### config.mk
export PLATFORM = ihp-sg13g2
export DESIGN_NAME = uart_word_sequencer
export DESIGN_NICKNAME = d
export VERILOG_FILES = /design/src/rtl/uart_word_sequencer.sv
export SDC_FILE = /design/constraint.sdc
export NUM_CORES = 1
export LEC_CHECK = 0
export BUFFER_PORTS_ARGS = -buffer_cell sg13g2_buf_2
export CAP_MARGIN = 20
export CORE_MARGIN = 22
export CORE_UTILIZATION = 60
export CTS_BUF_LIST = sg13g2_buf_16
export DETAILED_ROUTE_END_ITERATION = 12
export GPL_TIMING_DRIVEN = 0
export PLACE_DENSITY_LB_ADDON = 0.1
export SYNTH_ARGS = -nofsm -noshare
export SYNTH_HDL_FRONTEND = slang
export SYNTH_SLANG_ARGS = --single-unit
### constraint.sdc
create_clock -name clk -period 2.6 [get_ports clk]
set_clock_uncertainty 0.05 [all_clocks]
set_input_delay 0.13 -clock clk [delete_from_list [all_inputs] [get_ports clk]]
set_output_delay 0.13 -clock clk [all_outputs]
set_load 0.03 [all_outputs]
### src/rtl/uart_word_sequencer.sv
// Word sequencer between the APB side and the byte-wide UART transmitter/receiver.
// Optional RX partial-word timeout: define UART_RX_TIMEOUT_EN.
module uart_word_sequencer #(
  parameter int BYTES_PER_WORD = 4,
  parameter int TX_GAP_CYCLES  = 0,
  parameter int TIMEOUT_CYCLES = 1000
) (
  input  logic        clk,
  input  logic        rst_n,
  input  logic        tx_word_valid,
  input  logic [31:0] tx_word,
  output logic        tx_word_ready,
  output logic        tx_start,
  output logic [7:0]  tx_byte,
  input  logic        tx_done,
  input  logic        rx_byte_valid,
  input  logic [7:0]  rx_byte,
  output logic        rx_word_valid,
  output logic [31:0] rx_word,
  input  logic        rx_word_ready,
  output logic        rx_overrun,
  output logic        rx_timeout
);

  localparam int IDXW = $clog2(BYTES_PER_WORD);
  localparam logic [IDXW-1:0] LAST_IDX = IDXW'(BYTES_PER_WORD - 1);
  localparam logic [7:0] GAP_LAST = 8'((TX_GAP_CYCLES > 0) ? TX_GAP_CYCLES - 1 : 0);

  typedef enum logic [1:0] {T_IDLE, T_START, T_WAIT, T_GAP} tx_state_t;
  typedef enum logic {R_COLLECT, R_HOLD} rx_state_t;

  tx_state_t       tx_state;
  logic [31:0]     tx_shift;
  logic [IDXW-1:0] tx_idx;
  logic [7:0]      gap_cnt;
  rx_state_t       rx_state;
  logic [IDXW-1:0] rx_idx;
  logic            rx_tmo_hit;

  // tx_byte always shows shift[7:0] of the byte being requested; it only changes when tx_start is raised.
  always_ff @(posedge clk) begin
    if (!rst_n) begin
      tx_state      <= T_IDLE;
      tx_shift      <= '0;
      tx_idx        <= '0;
      gap_cnt       <= '0;
      tx_word_ready <= 1'b1;
      tx_start      <= 1'b0;
      tx_byte       <= '0;
    end else begin
      tx_start <= 1'b0;
      case (tx_state)
        T_IDLE: begin
          if (tx_word_valid && tx_word_ready) begin
            tx_shift      <= tx_word;
            tx_idx        <= '0;
            tx_byte       <= tx_word[7:0];
            tx_start      <= 1'b1;
            tx_word_ready <= 1'b0;
            tx_state      <= T_START;
          end
        end
        T_START: tx_state <= T_WAIT;
        T_WAIT: begin
          if (tx_done) begin
            tx_shift <= tx_shift >> 8;
            if (tx_idx == LAST_IDX) begin
              tx_word_ready <= 1'b1;
              tx_state      <= T_IDLE;
            end else begin
              tx_idx <= tx_idx + 1'b1;
              if (TX_GAP_CYCLES == 0) begin
                tx_byte  <= tx_shift[15:8];
                tx_start <= 1'b1;
                tx_state <= T_START;
              end else begin
                gap_cnt  <= '0;
                tx_state <= T_GAP;
              end
            end
          end
        end
        T_GAP: begin
          if (gap_cnt == GAP_LAST) begin
            tx_byte  <= tx_shift[7:0];
            tx_start <= 1'b1;
            tx_state <= T_START;
          end else begin
            gap_cnt <= gap_cnt + 1'b1;
          end
        end
        default: tx_state <= T_IDLE;
      endcase
    end
  end

  // A byte arriving on the handshake cycle starts the next word instead of being dropped.
  always_ff @(posedge clk) begin
    if (!rst_n) begin
      rx_state      <= R_COLLECT;
      rx_idx        <= '0;
      rx_word       <= '0;
      rx_word_valid <= 1'b0;
      rx_overrun    <= 1'b0;
    end else begin
      rx_overrun <= 1'b0;
      case (rx_state)
        R_COLLECT: begin
          if (rx_byte_valid) begin
            for (int b = 0; b < BYTES_PER_WORD; b++) begin
              if (rx_idx == IDXW'(b)) rx_word[8*b +: 8] <= rx_byte;
            end
            if (rx_idx == LAST_IDX) begin
              rx_idx        <= '0;
              rx_word_valid <= 1'b1;
              rx_state      <= R_HOLD;
            end else begin
              rx_idx <= rx_idx + 1'b1;
            end
          end else if (rx_tmo_hit) begin
            rx_idx  <= '0;
            rx_word <= '0;
          end
        end
        R_HOLD: begin
          if (rx_word_ready) begin
            rx_word_valid <= 1'b0;
            rx_state      <= R_COLLECT;
            rx_word       <= {24'h000000, rx_byte_valid ? rx_byte : 8'h00};
            rx_idx        <= rx_byte_valid ? IDXW'(1) : '0;
          end else if (rx_byte_valid) begin
            rx_overrun <= 1'b1;
          end
        end
        default: rx_state <= R_COLLECT;
      endcase
    end
  end

`ifdef UART_RX_TIMEOUT_EN
  localparam logic [15:0] TMO_LAST = 16'(TIMEOUT_CYCLES - 1);
  logic [15:0] tmo_cnt;

  // Counter only runs while a partial word sits in R_COLLECT; an arriving byte always beats the timeout.
  assign rx_tmo_hit = (rx_state == R_COLLECT) && (rx_idx != '0) && !rx_byte_valid &&
                      (tmo_cnt == TMO_LAST);

  always_ff @(posedge clk) begin
    if (!rst_n) begin
      tmo_cnt    <= '0;
      rx_timeout <= 1'b0;
    end else begin
      rx_timeout <= rx_tmo_hit;
      if (rx_state != R_COLLECT || rx_idx == '0 || rx_byte_valid || rx_tmo_hit)
        tmo_cnt <= '0;
      else
        tmo_cnt <= tmo_cnt + 1'b1;
    end
  end
`else
  assign rx_tmo_hit = 1'b0;
  assign rx_timeout = 1'b0;
`endif

endmodule

# After elaboration in Yosys (flattened, before gate mapping)
# Cells that the tools add are included.
# op_classes
n_eq_ne	18
muxes	48
bitwise_logic	3
reduce_logical	18
addsub	3
# op_table
operator	count
32-bit 2-to-1 mux	4
32-bit case mux with 2 select lines	2
8-bit 2-to-1 mux	9
8-bit case mux with 3 select lines	1
2-bit != test (second input constant)	11
2-bit 2-to-1 mux	9
3-bit AND reduction	6
1-bit 2-to-1 mux	16
2-bit equality test (second input constant)	5
8-bit by 1-bit adder with 8-bit output (second input constant)	1
8-bit logical NOT	1
2-bit case mux with 2 select lines	2
2-bit case mux with 4 select lines	1
4-bit AND reduction	2
1-bit case mux with 2 select lines	3
5-bit AND reduction	1
2-bit by 1-bit adder with 2-bit output (second input constant)	2
2-bit by 1-bit equality test with 1-bit output (second input constant)	2
2-bit logical NOT	2
2-bit AND reduction	2
1-bit NOT	3
1-bit case mux with 3 select lines	1
3-bit nonzero test	1
3-bit OR reduction	1
other kinds (2)	2
# word_totals
input_bits	46
reg_bits	91
out_inout_bits	45
wordCells	105

# Logic depth before layout (Yosys ltp)
# Gate-level depths: netlist of the first run.
# logic_depth
ltp_word	4
ltp_mapped	8
depth_no_buf	4

# Worst setup path before layout of the first run
# Ideal clock, no wire load.
# synth_timing
path_type	register to register
from	register tx_word_ready
to	register tx_shift[10]
setup_ps	130
setup_slack_ps	1565
required_time_ps	2420
arrival_time_ps	856
synth_period_minus_slack_ps	1035
stages_incl_launch_ff	8
path_buffers	3
cell_sequence	dfrbpq_1 nand3b_1 buf_4 a21o_1 buf_4 buf_8 nor2_1 nor3_2
# synth_via
elab_chain_cells	3
# synth_rtl
item	line	rtl
start: declaration	12	output logic tx_word_ready,
start signal: assignment	47	tx_word_ready <= 1'b1;
start signal: assignment	59	tx_word_ready <= 1'b0;
start signal: assignment	68	tx_word_ready <= 1'b1;
1-bit logical AND	54	if (tx_word_valid && tx_word_ready) begin
2-bit != test (no line)	n/a	
3-bit AND reduction (no line)	n/a	
end signal: assignment	55	tx_shift <= tx_word;
end signal: assignment	66	tx_shift <= tx_shift >> 8;
end: declaration	33	logic [31:0] tx_shift;
# No other way between the ends.
# A chain may end at the register's enable or synchronous reset.

# Worst setup path in the final report of the first run
# layout_timing
from	register tx_state[0]
to	register tx_shift[12]
# layout_via
elab_chain_cells	3
word_cells_on_any_way	7
cone_classes	3 x eq/ne; 1 x mux; 3 x reduce/logical
# layout_rtl
item	line	rtl
start: declaration	32	tx_state_t tx_state;
start signal: assignment	43	tx_state <= T_IDLE;
start signal: assignment	60	tx_state <= T_START;
start signal: assignment	63	T_START: tx_state <= T_WAIT;
2-bit equality test or 2-bit logical NOT (tied branches)	52	case (tx_state)
2-bit != test (no line) or 2-bit nonzero test (tied branches)	n/a	
3-bit AND reduction (no line)	n/a	
# Several ways; a longest one is shown, not always the timed one.

==> metrics.md, run 1 <==
| Metric | Value |
|---|---|
| Top Metal Used | `Metal4` |
| Critical Path AT | `~1.8 ns` |
| Slew HR | `88.9%` |
| Min Clock Period, post-route | `1.76 ns` |
| Largest net degree at the start of global routing | `17` |
| Top delay family on crit path | `buffers and inverters` |
| Tapcell Cnt | `0` |
| Pins over their slew limit | `0` |
| Critical-path cell list | `buf_8, buf_1, buf_2, buf_1, a21oi_2, buf_1, buf_8, buf_1, nor2_2, nor3_2` |
| CP Buf/Inv Count | `7` |
| IO Pins | `between 90 and 100` |
| GP Congestion | `0.510` |
| Hold Path Depth | `3` |
| DIE WIDTH | `approximately 160 µm` |
| Std cell rows | `31` |
| Hold_sp | `tx_word[26]` |
| # setup viols final | `0` |
| DR DRC count | `0` |
| Mapped Area | `8340 µm²` |
| PD cells | `363 nW/µm²` |
| CP max FO | `8` |
| Combinational share of power | `12.2%` |
| Switching Share | `18.4%` |
| RSZ-0062 raised after global routing | `false` |
| Post-CTS setup buffer count | `0` |
| Area leader, netlist | `dfrbpq_1` |
| Share of power burned in the clock network | `34.9%` |
| Routed len/inst | `24.5 µm` |
| NetSw | `723 µW` |
| Post-synthesis xor/xnor area fraction | `1.22%` |
| Number of cells on the critical path | `10` |
| Synth Warn # | `1` |
| Routed WL | `between 15,000 and 20,000 µm` |
| RR Endpoint | `tx_shift[12]` |
| Vias per Instance | `5.55` |
| Clock-pin slew on the worst setup and hold paths | `about 0.030 ns` |
| Sequential share of the synthesized area | `53.5%` |
| Simple-Gate Fraction of Synth Area | `22.0%` |
| R2R Path Start | `tx_state[0]` |
| Sequential Power Share | `53.0%` |
| Max Clk Rate | `0.567 GHz` |
| Max Buffers Root-to-Sink | `2` |
| Antenna Cells | `0` |
| CTS Buf Count | `17` |
| Core Region | `13,800 µm²` |
| Failing checks | `fanout limit` |
| R2r setup slk | `roughly 0.84 ns` |
| Ys flop type | `dfrbpq_1` |
| Ranking of synthesized cells by area | `dfrbpq_1 (53%), mux2_1 (7.2%), a21oi_1 (6.4%), nor2_1 (4.5%), nand2_1 (4.1%)` |
| Crit path launch | `tx_state[0]` |
| Post-synthesis mux area share | `7.18%` |
| Vias in the first global route | `3,952` |
| Period utilization | `67.8%` |
| Initial antenna violation count | `0` |
| Min-delay worst type | `primary input to flip-flop` |
| Critical Path Source Type | `flip-flop` |
| Compound-Gate Fraction of Synth Area | `9.72%` |
| Worst slew pin tran | `0.279 ns` |
| WL Metal4 | `675 µm` |
| Hold Vio Cnt, Final | `0` |
| Worst Setup Path Type | `flip-flop to flip-flop` |
| Number of cells produced by synthesis | `472` |
| Max-fanout violation count | `1` |
| Input/output buffers | `87` |
| H-Tree Level Count | `4` |
| Worst path slowest cell | `buf_1` |
| CP endpoint kind | `flip-flop` |
| WL Metal2 | `around 9500 µm` |
| Post-route ant nets | `0` |
| Netlist cell types | `31` |
| Hold_buf cts | `0` |
| Die area | `26,200 µm²` |
| Vias after detailed routing | `3,890` |
| Leak pwr | `roughly 0.26 µW` |
| Critical path data required time | `approximately 2.6 ns` |
| Drt first-iter violations | `~220` |
| CTS tree | `done` |
| Area Growth Syn to Fin | `29.5%` |
| Root Buffer | `buf_16` |
| Initial Util | `approximately 61%` |
| Total GRT Usage | `8.99%` |
| First-pass GRT wire length | `around 27,000 µm` |
| Top-area cell type share of the netlist area | `53.5%` |
| Most frequent CP cell | `buf_1` |
| Mean Syn Cell Area | `17.7 µm²` |
| Hold WS | `0.0518 ns` |
| Share of layout cells above drive strength 1 | `22.3%` |
| Pre-Repair DR Iteration Count | `4` |
| Synth Register Bits | `91` |
| Status | `finished with violations` |
| # clock sinks | `between 90 and 100` |
| Max Cap Viol | `0` |
| Reg2Reg Depth | `10` |
| Main combinational cell family by area after synthesis | `simple AND/OR/NAND/NOR gates` |
| Final HPWL DP | `about 14,000 µm` |
| Clk Latency, worst-skew pair | `0.21 ns` |
| Max VDD drop | `0.0321 V` |
| GRT overflow | `0` |
| CTS resizes | `0` |
| P_int | `3200 µW` |
| Routed wl Metal3 | `7020 µm` |
| CP max stage delay | `0.22 ns` |
| Die height | `roughly 160 µm` |
| Fin nets | `roughly 740` |
| Final TNS setup | `0 ns` |
| Critical Path Sink | `tx_shift[12]` |
==> worst register-to-register path: stages, from the launching register on <==
cell	delay [ns]
dfrbpq_1	0.19
buf_8	0.08
buf_1	0.16
buf_2	0.14
buf_1	0.17
a21oi_2	0.11
buf_1	0.20
buf_8	0.13
buf_1	0.22
nor2_2	0.08
nor3_2	0.10
==> sequential cells by signal (all words and copies together) (netlist names), 2 cells and up <==
| signal | count |
|---|---|
| rx_word | 32 |
| tx_byte | 8 |
| tx_idx | 2 |
| tx_shift | 32 |
| tx_state | 2 |
| gap_cnt | 8 |
| rx_idx | 2 |
==> power by group through the flow <==
stage / Combinational [µW] / Clock [µW] / Sequential, µW
floorplan: 302 / 0 / 2110
finish: 477 / 1370 / 2080
detailed placement: 475 / 0 / 2090
global route: 521 / 1430 / 2080
CTS: 478 / 1380 / 2080
global placement: 444 / 0 / 2090
==> worst min-delay path by stage <==
stage                              end  slack (ns)
after floorplan            rx_word[10]        0.19
after global placement     tx_shift[5]        0.23
after detailed placement   tx_shift[3]        0.24
after CTS                 tx_shift[26]        0.04
after global routing      tx_shift[26]        0.04
final                     tx_shift[26]        0.05
==> final cells by class <==
type	instances	area, µm²
tie	92	668
inverter	5	27.2
clock inverter	5	27.2
buffer	43	490
fill	594	2980
timing repair buffer	117	1010
sequential	91	4460
clock buffer	17	771
multi-input combinational	331	3350
==> layer usage <==
metal | GRT usage, % | up-vias
Metal1 | - | 2040
Metal2 | 24.9 | 1743
Metal3 | 12.6 | 107
Metal4 | 0 | 0
Metal5 | 0 | -
==> cell usage after synthesis (2+ instances only) <==
| master | count |
|---|---|
| mux2_1 | 33 |
| and4_1 | 2 |
| buf_2 | 15 |
| nand3_1 | 37 |
| xor2_1 | 5 |
| nor2_1 | 52 |
| nor2_2 | 12 |
| nand3b_1 | 3 |
| buf_1 | 16 |
| buf_8 | 7 |
| nor3_1 | 9 |
| buf_4 | 5 |
| a21oi_1 | 59 |
| xnor2_1 | 2 |
| nor4_2 | 2 |
| dfrbpq_1 | 91 |
| nand2b_1 | 5 |
| or2_1 | 2 |
| nand2_1 | 47 |
| a22oi_1 | 17 |
| inv_1 | 5 |
| and2_1 | 13 |
| nor2b_1 | 10 |
| nor3_2 | 10 |
| o21ai_1 | 7 |
==> placed cells by master (no fill, tap or decap) <==
master    count
inv_1        10
tiehi        91
a21oi_2       1
nand4_1       1
and2_1       13
a21oi_1      59
and3_1        1
buf_2       102
nand2b_1      5
nor2b_1      10
nor3_2       10
nor2_1       52
buf_8         7
nand2_1      47
nor3_1        9
nand3b_1      3
buf_4         5
or2_1         2
nor2_2       12
dfrbpq_1     91
and4_1        2
a21o_1        1
mux2_1       33
xnor2_1       2
xor2_1        5
buf_16       17
nand3_1      37
tielo         1
buf_1        46
o21ai_1       7
a22oi_1      17
nor4_2        2
==> per-stage QoR <==
step / worst slack, ns / utilization (%) / std cells / total power (µW) / area [µm²]
global route: 0.734 / 78.3 / 701 / 4030 / 10800
floorplan: 1.56 / - / 562 / 2410 / 8990
detailed placement: 0.845 / 72.5 / 679 / 2570 / 10000
finish: 0.838 / 78.3 / 701 / 3920 / 10800
global placement: 1.46 / 71.0 / 649 / 2530 / 9780
CTS: 0.842 / 78.3 / 701 / 3940 / 10800
==> kinds of logic (layout without fill, tap and decap cells) <==
kind of cell           count (synthesis)  after routing
flip-flops                            91             91
buffers and inverters                 48            187
multiplexers                          33             33
other                                  2             92
AO/OA/AOI/OAI                         85             85
XOR/XNOR                               7              7
AND/OR/NAND/NOR                      206            206
No activity file was read; power rests on OpenSTA's default activity.
==> run 2: changes to the inputs <==
--- a/config.mk
+++ b/config.mk
@@ -8,7 +8,7 @@
 export BUFFER_PORTS_ARGS = -buffer_cell sg13g2_buf_2
 export CAP_MARGIN = 20
 export CORE_MARGIN = 22
-export CORE_UTILIZATION = 60
+export CORE_UTILIZATION = 56
 export CTS_BUF_LIST = sg13g2_buf_16
 export DETAILED_ROUTE_END_ITERATION = 12
 export GPL_TIMING_DRIVEN = 0
==> constraint.sdc (replaced) <==
create_clock -name clk -period 1.7 [get_ports clk]
set_clock_uncertainty 0.05 [all_clocks]
set_input_delay 0.085 -clock clk [delete_from_list [all_inputs] [get_ports clk]]
set_output_delay 0.085 -clock clk [all_outputs]
set_load 0.03 [all_outputs]
==> metrics.md, run 2 (synthesized netlist as in run 1, its figures left out) <==
| Metric | Value |
|---|---|
| H-Tree Level Count | `4 (unchanged)` |
| Max-fanout violation count | `1 (unchanged)` |
| CP endpoint kind | `flip-flop` |
| P_int | `4900 µW (+53%)` |
| Tapcell Cnt | `0 (unchanged)` |
| Sequential Power Share | `52.9% (about the same)` |
| Final TNS setup | `0 ns (unchanged)` |
| Critical Path Source Type | `flip-flop` |
| Crit path launch | `tx_state[0]` |
| Critical path data required time | `1.73 ns (-0.89 ns)` |
| Sequential cell area | `4460 µm² (unchanged)` |
| NetSw | `1100 µW (+53%)` |
| Final HPWL DP | `14,000 µm (+0.69%)` |
| Max Buffers Root-to-Sink | `2 (unchanged)` |
| Initial antenna violation count | `0 (unchanged)` |
| Die height | `166 µm (+2.6%)` |
| Multi-input logic area | `3350 µm² (unchanged)` |
| Drt first-iter violations | `178 (-18%)` |
| Antenna Cells | `0 (unchanged)` |
| Vias in the first global route | `3,932 (-0.51%)` |
| Pre-Repair DR Iteration Count | `4 (unchanged)` |
| First-pass GRT wire length | `27,300 µm (+1.7%)` |
| Fin nets | `749 (+0.67%)` |
| Clock-pin slew on the worst setup and hold paths | `0.02 ns (about the same)` |
| Leak pwr | `0.317 µW (+23%)` |
| Slew HR | `88.3% (-0.52 points)` |
| Hold_sp | `rx_byte[4]` |
| R2R Path Start | `tx_state[0]` |
| Max Clk Rate | `0.643 GHz (+13%)` |
| Final Power | `6010 µW (+53%)` |
| Die area | `27,600 µm² (+5.2%)` |
| Routed len/inst | `24.8 µm (+1.3%)` |
| Commonest non-fill, non-tap cell in the layout | `buf_2` |
| Critical Path AT | `1.59 ns (-0.20 ns)` |
| RSZ-0062 raised after global routing | `false` |
| Max VDD drop | `0.00507 V (-84%)` |
| Min Clock Period, post-route | `1.55 ns (-0.208 ns)` |
| Area Growth Syn to Fin | `30.5%` |
| Failing checks | `fanout limit` |
| Routed WL | `17,500 µm (+2.0%)` |
| Most frequent cells in the layout | `buf_2 (104), dfrbpq_1 (91), tiehi (91)` |
| Status | `finished with violations` |
| DR DRC count | `0 (unchanged)` |
| Core Region | `14,700 µm² (+7.0%)` |
| Min-delay worst type | `primary input to flip-flop` |
| Input/output buffers | `87 (unchanged)` |
| Share of power burned in the clock network | `34.8% (about the same)` |
| Hold Vio Cnt, Final | `0 (unchanged)` |
| Initial Util | `56.5% (-4.0 points)` |
| Worst slew pin tran | `0.292 ns (+0.0131 ns)` |
| IO Pins | `91 (unchanged)` |
| Std cell rows | `32 (+3.2%)` |
| Switching Share | `18.4% (-0.051 points)` |
| Period utilization | `91.4% (+24 points)` |
| Worst Setup Path Type | `flip-flop to flip-flop` |
| Post-layout util | `73.8% (-4.6 points)` |
| Largest net degree at the start of global routing | `17 (unchanged)` |
| Top Registers | `rx_word x32, tx_shift x32` |
| Combinational share of power | `12.3% (about the same)` |
| CTS tree | `done` |
| # setup viols final | `0 (unchanged)` |
| FILL cells | `651 (+9.6%)` |
| Vias per Instance | `5.49 (-1.1%)` |
| DIE WIDTH | `166 µm (+2.6%)` |
| PD cells | `552 nW/µm² (+52%)` |
| Root Buffer | `buf_16` |
| Max Cap Viol | `0 (unchanged)` |
| CTS Buf Count | `17 (unchanged)` |
| # clock sinks | `91 (unchanged)` |
| Vias after detailed routing | `3,875 (-0.39%)` |
| Share of layout cells above drive strength 1 | `22.4% (+0.13 points)` |
| Reg2Reg Depth | `10 (unchanged)` |
| Hold Path Depth | `3 (unchanged)` |
| GRT overflow | `0 (unchanged)` |
| Total GRT Usage | `8.72% (-0.26 points)` |
| GP Congestion | `0.547 (+7.3%)` |
| Clk Latency, worst-skew pair | `0.21 ns (about the same)` |
| Pins over their slew limit | `0 (unchanged)` |
| CP max FO | `8 (unchanged)` |
| Post-route ant nets | `0 (unchanged)` |
run 2: cell types whose count changed in the layout (fill, tap and decap cells not counted), sizes merged:
cell	delta
dlygate4sd3	+5
run 2: path summary, 6_finish.rpt:
path	end	slack, ns
worst min register to register	tx_shift[4]	0.24
worst min-delay path	rx_word[20]	0.02
worst max-delay path	tx_shift[13]	0.15
worst max register to register	tx_shift[13]	0.15
run 2: layout make-up:
type	count	area share (%)
Tie cell	92	6.14
Clock inverter	5	0.250
Sequential cell	91	41.0
Timing Repair Buffer	122	10.0
Clock buffer	17	7.09
Multi-Input combinational cell	331	30.8
Inverter	5	0.250
Buffer	43	4.50
run 2: metrics by stage:
step	setup WS, ns	area [µm²]	cells	hold WS [ns]
finish	0.146	10900	706	0.0196
CTS	0.0612	10900	706	0.00505
global route	0.0463	10900	706	0.00853
global placement	0.578	9780	649	0.217
detailed placement	-0.0187	10000	679	0.219
floorplan	0.665	8990	562	0.141
run 2: worst max-delay path: stages, from the launching register on:
cell	delay, ns
dfrbpq_1	0.19
buf_8	0.08
buf_1	0.16
buf_2	0.13
buf_1	0.16
a21oi_2	0.10
buf_2	0.15
buf_8	0.10
buf_2	0.15
nor2_2	0.06
nor3_2	0.09
run 2: repair_timing:
action	4_1_cts	5_1_grt
hold buffers	5	0
setup endpoints to repair	8	8
hold endpoints to repair	5	0
setup buffers	0	0
gates resized for setup	1	1
run 2: power by group through the flow:
stage	Sequential, µW	Combinational [µW]	Clock (µW)
6_report	3180	739	2090
4_1_cts	3180	737	2130
3_3_place_gp	3200	680	0
5_1_grt	3190	808	2200
3_5_place_dp	3200	725	0
2_1_floorplan	3230	462	0
run 2: layer usage:
| layer | vias up | GRT usage, % | wire length [µm] |
|---|---|---|---|
| Metal2 | 1729 | 23.7 | 9620 |
| Metal4 | 0 | 0.261 | 711 |
| Metal1 | 2045 | - | - |
| Metal3 | 101 | 12.4 | 7170 |
| Metal5 | - | 0 | 0 |
